**src/rtl/debug_display_ctrl.sv**
```systemverilog
// Debug display controller: shows one 32-bit debug channel on seven-segment
// digits. Channel and digit window are chosen with debounced pushbuttons or
// by auto-scroll. A freeze input holds the displayed snapshot.
module debug_display_ctrl #(
  parameter int NUM_CH          = 4,
  parameter int NUM_DIGITS      = 4,
  parameter int DEBOUNCE_CYCLES = 1250000,
  parameter int SCROLL_CYCLES   = 125000000
) (
  input  logic                                              external_clk,
  input  logic                                              rst,
  input  logic [NUM_CH*32-1:0]                              ch_data,
  input  logic                                              key_next_n,
  input  logic                                              key_win_n,
  input  logic                                              auto_mode,
  input  logic                                              freeze,
  output logic [NUM_DIGITS*7-1:0]                           hex_out,
  output logic [((NUM_CH > 1) ? $clog2(NUM_CH) : 1)-1:0]    ch_sel,
  output logic [(((8/NUM_DIGITS) > 1) ? $clog2(8/NUM_DIGITS) : 1)-1:0] win_sel
);

  localparam int WINDOWS = 8 / NUM_DIGITS;
  localparam int WIN_BITS = NUM_DIGITS * 4;
  localparam int CH_W  = (NUM_CH > 1) ? $clog2(NUM_CH) : 1;
  localparam int WIN_W = (WINDOWS > 1) ? $clog2(WINDOWS) : 1;
  localparam int DB_W  = (DEBOUNCE_CYCLES > 1) ? $clog2(DEBOUNCE_CYCLES) : 1;
  localparam int SC_W  = (SCROLL_CYCLES > 1) ? $clog2(SCROLL_CYCLES) : 1;
  localparam logic [CH_W-1:0]  CH_MAX  = CH_W'(NUM_CH - 1);
  localparam logic [WIN_W-1:0] WIN_MAX = WIN_W'(WINDOWS - 1);
  localparam logic [DB_W-1:0]  DB_MAX  = DB_W'(DEBOUNCE_CYCLES - 1);
  localparam logic [SC_W-1:0]  SC_MAX  = SC_W'(SCROLL_CYCLES - 1);

  // Active-low segment code, bit order {g,f,e,d,c,b,a}
  function automatic logic [6:0] seg7(input logic [3:0] n);
    logic [6:0] s;
    case (n)
      4'h0: s = 7'h40; 4'h1: s = 7'h79; 4'h2: s = 7'h24; 4'h3: s = 7'h30;
      4'h4: s = 7'h19; 4'h5: s = 7'h12; 4'h6: s = 7'h02; 4'h7: s = 7'h78;
      4'h8: s = 7'h00; 4'h9: s = 7'h10; 4'hA: s = 7'h08; 4'hB: s = 7'h03;
      4'hC: s = 7'h46; 4'hD: s = 7'h21; 4'hE: s = 7'h06; default: s = 7'h0E;
    endcase
    return s;
  endfunction

  // Index 0 is the next-channel key, index 1 the next-window key
  logic [1:0]            r_sync1, r_sync2, r_lvl;
  logic [DB_W-1:0]       r_db_cnt [2];
  logic [1:0]            w_press;
  logic [SC_W-1:0]       r_scroll_cnt;
  logic                  w_tick, w_ch_step;
  logic [CH_W-1:0]       r_ch_sel;
  logic                  r_sel_upd;
  logic [WIN_W-1:0]      r_win_sel, r_win_d;
  logic [31:0]           r_snap, w_sel_data;
  logic [WIN_BITS-1:0]   w_win_bits;
  logic [NUM_DIGITS*7-1:0] w_hex_next, r_hex;

  // Two-flop synchronizers for the raw pushbuttons (idle high)
  always_ff @(posedge external_clk or posedge rst) begin
    if (rst) begin
      r_sync1 <= 2'b11;
      r_sync2 <= 2'b11;
    end else begin
      r_sync1 <= {key_win_n, key_next_n};
      r_sync2 <= r_sync1;
    end
  end

  // Debounce: accept a new level after DEBOUNCE_CYCLES disagreeing samples in a row
  always_ff @(posedge external_clk or posedge rst) begin
    if (rst) begin
      r_lvl <= 2'b11;
      for (int k = 0; k < 2; k++) r_db_cnt[k] <= '0;
    end else begin
      for (int k = 0; k < 2; k++) begin
        if (r_sync2[k] == r_lvl[k]) begin
          r_db_cnt[k] <= '0;
        end else if (r_db_cnt[k] == DB_MAX) begin
          r_lvl[k]    <= r_sync2[k];
          r_db_cnt[k] <= '0;
        end else begin
          r_db_cnt[k] <= r_db_cnt[k] + DB_W'(1);
        end
      end
    end
  end

  // Press pulse fires on the same cycle the accepted level falls to 0
  assign w_press   = r_lvl & ~r_sync2 & {(r_db_cnt[1] == DB_MAX), (r_db_cnt[0] == DB_MAX)};
  assign w_tick    = auto_mode & (r_scroll_cnt == SC_MAX);
  assign w_ch_step = w_press[0] | w_tick;

  // Auto-scroll period counter; any channel step restarts the period
  always_ff @(posedge external_clk or posedge rst) begin
    if (rst)                        r_scroll_cnt <= '0;
    else if (!auto_mode || w_ch_step) r_scroll_cnt <= '0;
    else                            r_scroll_cnt <= r_scroll_cnt + SC_W'(1);
  end

  // Channel select; a coincident press and tick still advance by one
  always_ff @(posedge external_clk or posedge rst) begin
    if (rst) begin
      r_ch_sel  <= '0;
      r_sel_upd <= 1'b0;
    end else begin
      r_sel_upd <= w_ch_step && (NUM_CH > 1);
      if (w_ch_step) r_ch_sel <= (r_ch_sel == CH_MAX) ? '0 : r_ch_sel + CH_W'(1);
    end
  end

  // Window select, delayed one cycle so it lines up with the snapshot stage
  always_ff @(posedge external_clk or posedge rst) begin
    if (rst) begin
      r_win_sel <= '0;
      r_win_d   <= '0;
    end else begin
      if (w_press[1]) r_win_sel <= (r_win_sel == WIN_MAX) ? '0 : r_win_sel + WIN_W'(1);
      r_win_d <= r_win_sel;
    end
  end

  // Mux the selected channel out of the flat input bus
  always_comb begin
    w_sel_data = '0;
    for (int k = 0; k < NUM_CH; k++)
      if (r_ch_sel == CH_W'(k)) w_sel_data = ch_data[32*k +: 32];
  end

  // Stage 1: snapshot; frozen unless the channel just changed
  always_ff @(posedge external_clk or posedge rst) begin
    if (rst)                       r_snap <= '0;
    else if (!freeze || r_sel_upd) r_snap <= w_sel_data;
  end

  // Pick the digit window and encode each nibble
  always_comb begin
    w_win_bits = '0;
    for (int w = 0; w < WINDOWS; w++)
      if (r_win_d == WIN_W'(w)) w_win_bits = r_snap[w*WIN_BITS +: WIN_BITS];
    w_hex_next = '0;
    for (int d = 0; d < NUM_DIGITS; d++)
      w_hex_next[7*d +: 7] = seg7(w_win_bits[4*d +: 4]);
  end

  // Stage 2: registered segment outputs, blank during reset
  always_ff @(posedge external_clk or posedge rst) begin
    if (rst) r_hex <= '1;
    else     r_hex <= w_hex_next;
  end

  assign hex_out = r_hex;
  assign ch_sel  = r_ch_sel;
  assign win_sel = r_win_sel;

endmodule

```
**config.mk**
```make
export PLATFORM = ihp-sg13g2
export DESIGN_NAME = debug_display_ctrl
export DESIGN_NICKNAME = d
export VERILOG_FILES = /design/src/rtl/debug_display_ctrl.sv
export SDC_FILE = /design/constraint.sdc
export NUM_CORES = 1
export LEC_CHECK = 0
export ABC_AREA = 1
export BUFFER_PORTS_ARGS = -buffer_cell sg13g2_buf_1
export CORE_MARGIN = 24
export CORE_UTILIZATION = 50
export CTS_BUF_LIST = sg13g2_buf_4 sg13g2_buf_8
export DETAILED_ROUTE_END_ITERATION = 7
export HOLD_SLACK_MARGIN = 0.15
export PLACE_DENSITY = 0.72
export SYNTH_ARGS = -nofsm -noshare
export SYNTH_HDL_FRONTEND = slang
export SYNTH_SLANG_ARGS = --single-unit
```
**constraint.sdc**
```tcl
create_clock -name external_clk -period 3.6 [get_ports external_clk]
set_input_delay 0.36 -clock external_clk [delete_from_list [all_inputs] [get_ports external_clk]]
set_output_delay 0.36 -clock external_clk [all_outputs]
set_load 0.1 [all_outputs]
```
==> flow_summary.yaml, run 1 <==
global_routing:
  antenna_found_initial: 0
  grt_pass1_wl_um: 41500
  grt_start_max_net_pins: 17
  grt_pass1_vias: 6554
  grt_overflow: 0
  grt_usage_pct: 8.29
floorplan:
  core_sq_mm: 0.0248
  dieArea_sq_mm: 0.0436
  start_util_pct: 52.0
  ios: 165
  n_tap_cell: 0
  die-width_um: 209
  fp-row-count: 41
  dieHeight_um: 209
worst_setup_path:
  crit_family: "simple AND/OR/NAND/NOR gates"
  cp.buffers_inverters: 0
  cp_cell_sequence: "nand2_2 -> nor3_2 -> nand4_1 -> nor3_2 -> nand4_1 -> nor3_2 -> nand4_1 -> nor3_2 -> nand2_2 -> nand2b_2 -> nor2b_2"
  endpoint_kind: "register"
  cpMostUsedCell: "nor3_2"
  worstPathRequired_ps: 3780
  r2r_slack_ps: 1640
  startpoint_type: "register"
  path_max_fanout: 4
  cp_slowest_stage_delay_ps: 250
  setup.worst_path.class: "register to register"
  critical_path.slowest_cell: "nand4_1"
  cp.arrival_ps: 2140
clock_tree:
  cts_setup_buffers: 0
  path_clk_slew_ps: 20
  htreeDepth: 5
  clock_path_buffers: 3
  cts_tree: "done"
  cts_sinks: 140
  ctsResizeCount: 0
  root_buffer: "buf_8"
  clock_latency_ps: 300
  postCtsHoldBufs: 1
  cts-buffers-inserted: 49
sta:
  rsz0062_at_grt: "false"
  tns_ps: 0
  worst_slew_margin_rel_pct: 82.1
  setup_viol: 0
  post-route-period-util_pct: 54.4
  fmax_mhz: 511
  fanout_violations: 1
  final_max_slew_viol_count: 0
  fin_crit_ps: 1960
  skew_ps: 5.84
  hold_viol: 0
  tightest_slew_ps: 449
yosys:
  synth_cells: 857
  ys_top_cells_by_area: "dfrbpq_1 53%, nor2_1 7.1%, inv_1 6.2%"
  syn_avg_cell_area_sq_um: 15.1
  yosys.area.top_type: "dfrbpq_1"
  syn_nets: 991
  yosysSeqAreaShare_pct: 53.1
  yosys.area.top_type_share_pct: 53.1
  yosysWarningCount: 1
  synth_cell_types: 29
  netlist_area_sq_mm: 0.0129
  synth-seq-cells: 140
power_and_ir_drop:
  worst_ir_drop_vdd_uv: 3160
  power.leakage_nw: 661
  power_w: 0.00409
  powerDensity_mw_per_mm2: 263
cells_and_area:
  multi_input_area_sq_mm: 0.00503
  drive_gt1_share_pct: 7.38
  final_common_cell: "buf_1"
  diodes: 0
  final-seq-area_sq_mm: 0.00686
  nNetsFinal: 1235
  final_cell_mix: "223 x buf_1, 159 x inv_1, 140 x dfrbpq_1"
  num-fill-cells: 1315
  area_delta_synth_final_pct: 20.4
run_status:
  status: "finished with violations"
  violations: "max-fanout violations"
drt:
  num_vias: 6314
  first_iter_violations: 339
  dr_wl_metal4_um: 544
  route.detailed.wl_per_inst_um: 24.4
  drt_first_pass_iters: 4
  maxUsedRoutingLayer: "Metal4"
  finalWirelength_um: 27100
  wl_metal2_um: 15700
  wl_metal3_um: 10900
  via_per_inst: 5.68
  ant_nets: 0
  drc_errors: 0
hold_path:
  holdCritPathClass: "input port to register"
place:
  gp_congestion: 0.510
  io_buffers: 164
  dp_hpwl_um: 21800
job:
  max_cap_violations: 0
worst register-to-register path, stage delays in order, from the launching register on:
cell	delay [ps]
dfrbpq_1	200
nand2_2	90
nor3_2	140
nand4_1	250
nor3_2	180
nand4_1	200
nor3_2	190
nand4_1	200
nor3_2	180
nand2_2	90
nand2b_2	40
nor2b_2	90
metrics by stage:
stage	utilization [%]	cells	hold slack [ps]	area, sq um	setup slack, ps
6_report	62.6	1111	169	15600	1640
4_1_cts	62.6	1111	160	15600	1680
2_1_floorplan	-	857	184	12900	643
3_5_place_dp	57.6	1049	188	14300	1680
3_3_place_gp	57.6	1049	188	14300	1770
5_1_grt	62.6	1111	155	15600	1490
cells in the mapped netlist (all sizes together):
library cell,instances
inv,147
dfrbpq,140
nor2,132
nand2,78
nor3,75
nor2b,55
a22oi,44
a21oi,40
a221oi,32
buf,32
o21ai,19
nand3,13
and2,12
nand4,11
a21o,5
nor4,5
xnor2,5
xor2,4
mux2,2
nand2b,2
and3,1
and4,1
nand3b,1
or2,1
where the power goes:
part | switching, W | internal, W
sequential | 0.0000187 | 0.00218
clock | 0.000499 | 0.00100
combinational | 0.000297 | 0.0000996
total | 0.000815 | 0.00328
cell type report:
| cell class | instances | share of cell area (%) |
|---|---|---|
| Clock buffer | 49 | 7.43 |
| Clock inverter | 12 | 0.420 |
| Inverter | 147 | 5.14 |
| Multi-Input combinational cell | 538 | 32.3 |
| Sequential cell | 140 | 44.1 |
| Timing Repair Buffer | 225 | 10.6 |
kinds of logic after synthesis:
kind of cell           share of synthesized area (%)
AND/OR/NAND/NOR                                 25.7
multiplexers                                   0.281
buffers and inverters                           7.99
flip-flops                                      53.1
AO/OA/AOI/OAI                                   11.9
XOR/XNOR                                        1.01
sequential cells by signal, indices dropped and copies added, names as in the netlist:
signal,cells
r_scroll_cnt,27
r_sync1,2
win_sel,1
r_db_cnt,42
r_snap,32
r_lvl,2
ch_sel,2
hex_out,28
r_sel_upd,1
r_sync2,2
r_win_d,1
path summary, 6_finish.rpt:
kind,startpoint,to,cells after the start
worst max-delay path,r_scroll_cnt[0]$_DFF_PP0_,r_scroll_cnt[26]$_DFF_PP0_,11
worst min-delay path,key_next_n,r_sync1[0]$_DFF_PP1_,2
worst max register to register,r_scroll_cnt[0]$_DFF_PP0_,r_scroll_cnt[26]$_DFF_PP0_,11
worst min register to register,r_sync1[0]$_DFF_PP1_,r_sync2[0]$_DFF_PP1_,0
max in group asynchronous,rst,hex_out[7]$_DFF_PP1_,6
min in group asynchronous,rst,r_scroll_cnt[0]$_DFF_PP0_,2
per-layer routing:
metal,vias up,track usage (%)
Metal4,0,0.0820
Metal3,73,12.4
Metal5,-,0
Metal1,3436,-
Metal2,2805,21.7
(Power assumes the default switching activity.)
==> run 2, diff against run 1 <==
PLACE_DENSITY = 0.75   (was 0.72)
clock period = 1.7 ns   (was 3.6 ns; I/O delays follow)
==> flow_summary.yaml, run 2 (synthesized netlist as in run 1, its figures left out) <==
sta:
  fmax_mhz: 595
  setup_viol: 0
  fanout_violations: 1
  hold_viol: 0
  worst_slew_margin_rel_pct: 81.9
  rsz0062_at_grt: "true"
  skew_ps: 7.62
  tightest_slew_ps: 453
  fin_crit_ps: 1680
  fin_ws_ps: 20.1
  final_max_slew_viol_count: 0
  post-route-period-util_pct: 98.8
cells_and_area:
  final_cell_mix: "266 x buf_1, 152 x inv_1, 134 x dfrbpq_1"
  area_delta_synth_final_pct: 33.4
  final_common_cell: "buf_1"
  regMostFlops: "r_db_cnt"
  drive_gt1_share_pct: 10.6
  post-route-util_pct: 69.4
  largest_reg_flops: 42
  diodes: 0
  nNetsFinal: 1362
worst_setup_path:
  worstPathRequired_ps: 1870
  worstReg2RegStart: "r_db_cnt[0]$_DFF_PP0_"
  setup.worst_path.class: "register to register"
  path_max_fanout: 3
  cp.arrival_ps: 1850
  endpoint_kind: "register"
  worstRegToRegCells: 17
  startpoint_type: "register"
  crit_path_start: "r_db_cnt[0]$_DFF_PP0_"
floorplan:
  ios: 165
  fp-row-count: 41
  n_tap_cell: 0
  start_util_pct: 52.0
  die-width_um: 209
  dieHeight_um: 209
  dieArea_sq_mm: 0.0436
  core_sq_mm: 0.0248
place:
  dp_hpwl_um: 22100
  io_buffers: 164
  dpl_worst_slack_ps: -86.7
  gp_congestion: 0.518
drt:
  via_per_inst: 5.81
  ant_nets: 0
  drt_first_pass_iters: 5
  finalWirelength_um: 29900
  first_iter_violations: 417
  route.detailed.wl_per_inst_um: 24.2
  num_vias: 7196
  drc_errors: 0
global_routing:
  grt_overflow: 0
  grt_pass1_vias: 7089
  grt_start_max_net_pins: 17
  grt_pass1_wl_um: 44700
  grt_usage_pct: 8.88
  antenna_found_initial: 0
clock_tree:
  root_buffer: "buf_8"
  clock_path_buffers: 3
  htreeDepth: 5
  cts_tree: "done"
  path_clk_slew_ps: 30
  cts_sinks: 140
  clock_latency_ps: 300
  cts-buffers-inserted: 49
power_and_ir_drop:
  worst_ir_drop_vdd_uv: 11500
  powerDensity_mw_per_mm2: 511
  power.leakage_nw: 599
job:
  max_cap_violations: 0
run_status:
  status: "finished with violations"
  violations: "max-fanout violations"
hold_path:
  holdCritPathClass: "input port to register"
  hold_start: "ch_data[70]"
  hold_depth: 4
==> run 2: path summary, 6_finish.rpt <==
path | to | slack [ps]
setup / recovery | r_db_cnt[20]$_DFF_PP0_ | 20
hold / removal | r_snap[6]$_DFFE_PP0P_ | 180
setup reg to reg | r_db_cnt[20]$_DFF_PP0_ | 20
hold reg to reg | r_sync2[0]$_DFF_PP1_ | 190
max in group asynchronous | r_snap[0]$_DFFE_PP0P_ | 1020
min in group asynchronous | r_scroll_cnt[13]$_DFF_PP0_ | 240
==> run 2: power by group <==
group | total [W] | internal (W) | switching (W)
sequential | 0.00465 | 0.00461 | 0.0000374
clock | 0.00318 | 0.00213 | 0.00105
combinational | 0.000979 | 0.000322 | 0.000657
==> run 2: per-stage QoR <==
stage          TNS (ps)  power [W]  cell area, sq um  instances  hold WS (ps)
2_1_floorplan         0    0.00530             12900        857           184
3_3_place_gp          0    0.00552             14600       1072           184
5_1_grt            -900    0.00907             17200       1238           182
3_5_place_dp       -136    0.00553             14600       1072           184
4_1_cts               0    0.00881             16900       1205           150
6_report              0    0.00880             17200       1238           183
==> run 2: critical path, cell delays in order (launching register included) <==
cell      delay (ps)
dfrbpq_2         190
nand2_2           70
nor2b_2           90
nand2_2           70
nor2b_2           80
nand2_2           60
nor2_2            80
nand2_2           70
nor2_2            80
nand2_2           60
inv_2             40
nand2_2           60
nor3_2            90
nand3_1          120
nor3_2           120
nand2_2           80
xor2_1           110
nor2_1            70
==> run 2: cell type report <==
type                            instances  area, sq um
Clock buffer                           49         1160
Clock inverter                         12         65.3
Fill cell                            1157         7610
Inverter                              147          813
Multi-Input combinational cell        538         5100
Sequential cell                       140         6870
Timing Repair Buffer                  352         3240
==> run 2: timing repair <==
item,in CTS,in global routing
setup buffers,11,30
setup endpoints to repair,6,57
gates resized for setup,7,28
hold buffers,61,4
hold endpoints to repair,32,2
gates cloned,0,0
pin swaps,5,17
==> run 2: routing by layer <==
metal / wire (um) / up-vias / GRT usage, %
Metal1: - / 3706 / -
Metal2: 16600 / 3192 / 23.5
Metal3: 11500 / 294 / 12.9
Metal4: 1850 / 4 / 0.338
Metal5: 14 / - / 0
==> run 3, diff against run 2 <==
BUFFER_PORTS_ARGS = unset   (was -buffer_cell sg13g2_buf_1)
DONT_BUFFER_PORTS = 1   (was unset)
PLACE_DENSITY = 0.67   (was 0.75)
==> flow_summary.yaml, run 3 (synthesized netlist as in run 1, its figures left out) <==
sta:
  hold_viol: 0
  fanout_violations: 1
  post-route-period-util_pct: 98.9
  worst_slew_margin_rel_pct: 81.3
  setup_viol: 0
  fin_ws_ps: 18.4
  fin_crit_ps: 1680
  final_max_slew_viol_count: 0
  fmax_mhz: 595
  rsz0062_at_grt: "true"
  tightest_slew_ps: 470
  tns_ps: 0
  skew_ps: 10.7
global_routing:
  grt_pass1_wl_um: 43600
  antenna_found_initial: 0
  grt_overflow: 0
  grt_usage_pct: 8.72
  grt_start_max_net_pins: 17
  grt_pass1_vias: 6382
power_and_ir_drop:
  power_w: 0.00873
  powerDensity_mw_per_mm2: 543
  worst_ir_drop_vdd_uv: 7120
  power.leakage_nw: 663
drt:
  finalWirelength_um: 29300
  wl_metal2_um: 15300
  ant_nets: 0
  num_vias: 6630
  first_iter_violations: 452
  wl_metal3_um: 12400
  drt_first_pass_iters: 4
  dr_wl_metal4_um: 1620
  drc_errors: 0
  via_per_inst: 6.20
  route.detailed.wl_per_inst_um: 27.4
floorplan:
  ios: 165
  dieArea_sq_mm: 0.0436
  dieHeight_um: 209
  fp-row-count: 41
  die-width_um: 209
  n_tap_cell: 0
  start_util_pct: 52.0
  core_sq_mm: 0.0248
clock_tree:
  htreeDepth: 5
  clock_path_buffers: 3
  cts-buffers-inserted: 49
  root_buffer: "buf_8"
  cts_sinks: 140
  path_clk_slew_ps: 20
  cts_tree: "done"
  clock_latency_ps: 300
place:
  io_buffers: 0
  place_area_sq_mm: 0.0134
  dpl_worst_slack_ps: -34.7
  dp_hpwl_um: 21300
  gp_congestion: 0.627
worst_setup_path:
  crit_path_start: "r_db_cnt[1]$_DFF_PP0_"
  worstReg2RegStart: "r_db_cnt[1]$_DFF_PP0_"
  startpoint_type: "register"
  setup.worst_path.class: "register to register"
  r2r_slack_ps: 20
  worstPathRequired_ps: 1870
  worstRegToRegCells: 17
  cp-endpoint: "r_db_cnt[19]$_DFF_PP0_"
  endpoint_kind: "register"
  cp.arrival_ps: 1850
  path_max_fanout: 3
  r2r-end: "r_db_cnt[19]$_DFF_PP0_"
hold_path:
  holdCritPathClass: "input port to register"
job:
  max_cap_violations: 0
cells_and_area:
  final_common_cell: "inv_1"
  drive_gt1_share_pct: 12.5
  nNetsFinal: 1193
  area_delta_synth_final_pct: 24.5
  diodes: 0
  largest_reg_flops: 42
  regMostFlops: "r_db_cnt"
  stdcell_area_sq_mm: 0.0161
  final_cell_mix: "155 x inv_1, 135 x dfrbpq_1, 118 x nor2_1"
run_status:
  status: "finished with violations"
  violations: "max-fanout violations"
[run 3: cell count changes in the layout (fill, tap and decap cells not counted), moves of 2 or more]
cell	delta
buf_1	-173
nor3_2	+2
inv_2	-3
dlygate4sd3_1	+7
nor2_1	-7
nor2_2	+7
nor3_1	-2
inv_1	+3
[run 3: power breakdown]
group          internal (W)  switching (W)
Combinational      0.000254       0.000627
Sequential          0.00461      0.0000400
Clock               0.00213        0.00108
Total               0.00699        0.00174
[run 3: how the worst min path moves through the flow]
stage	from	endpoint	slack (ps)	cells after the start
global route	ch_data[71]	r_snap[7]$_DFFE_PP0P_	180	3
CTS	ch_data[103]	r_snap[7]$_DFFE_PP0P_	170	3
floorplan	r_sync1[0]$_DFF_PP1_	r_sync2[0]$_DFF_PP1_	180	0
global placement	r_sync1[1]$_DFF_PP1_	r_sync2[1]$_DFF_PP1_	190	0
finish	ch_data[103]	r_snap[7]$_DFFE_PP0P_	170	3
detailed placement	r_sync1[1]$_DFF_PP1_	r_sync2[1]$_DFF_PP1_	190	0
[run 3: what timing repair did]
action,in CTS,in global routing
endpoints found under the setup margin,5,38
hold endpoints to repair,36,0
pin swaps,4,17
hold buffers,72,0
setup buffers,5,21
gates resized for setup,5,34
[run 3: through the flow]
stage | util, % | instances | hold slack, ps
2_1_floorplan | - | 857 | 184
3_3_place_gp | 53.8 | 910 | 187
3_5_place_dp | 53.8 | 910 | 187
4_1_cts | 63.7 | 1048 | 170
5_1_grt | 64.7 | 1069 | 180
6_report | 64.7 | 1069 | 169
[run 3: worst max-delay path: stages (launching register included)]
cell      delay [ps]
dfrbpq_2         190
nand2_2           60
nor2b_2           70
nand2_2           60
nor2b_2           90
nand2_2           80
nor2_2            80
nand2_2           70
nor2_2            80
nand2_2           50
inv_2             40
nand2_2           60
nor3_2           100
nand3_1          140
nor3_2           120
buf_2            110
o21ai_1           70
nor2b_1           70
[run 3: metal layers]
metal	GRT usage, %	up-vias	part of all wire (%)
Metal5	0	-	0
Metal4	0.553	0	5.5
Metal3	12.8	230	42
Metal2	22.7	3030	52
Metal1	-	3370	-
[run 3: area by class of cell]
type / count / area [sq um]
timing repair buffer: 183 / 2050
multi-input combinational: 538 / 5140
fill: 1193 / 8760
clock inverter: 12 / 65.3
sequential: 140 / 6870
inverter: 147 / 807
clock buffer: 49 / 1160
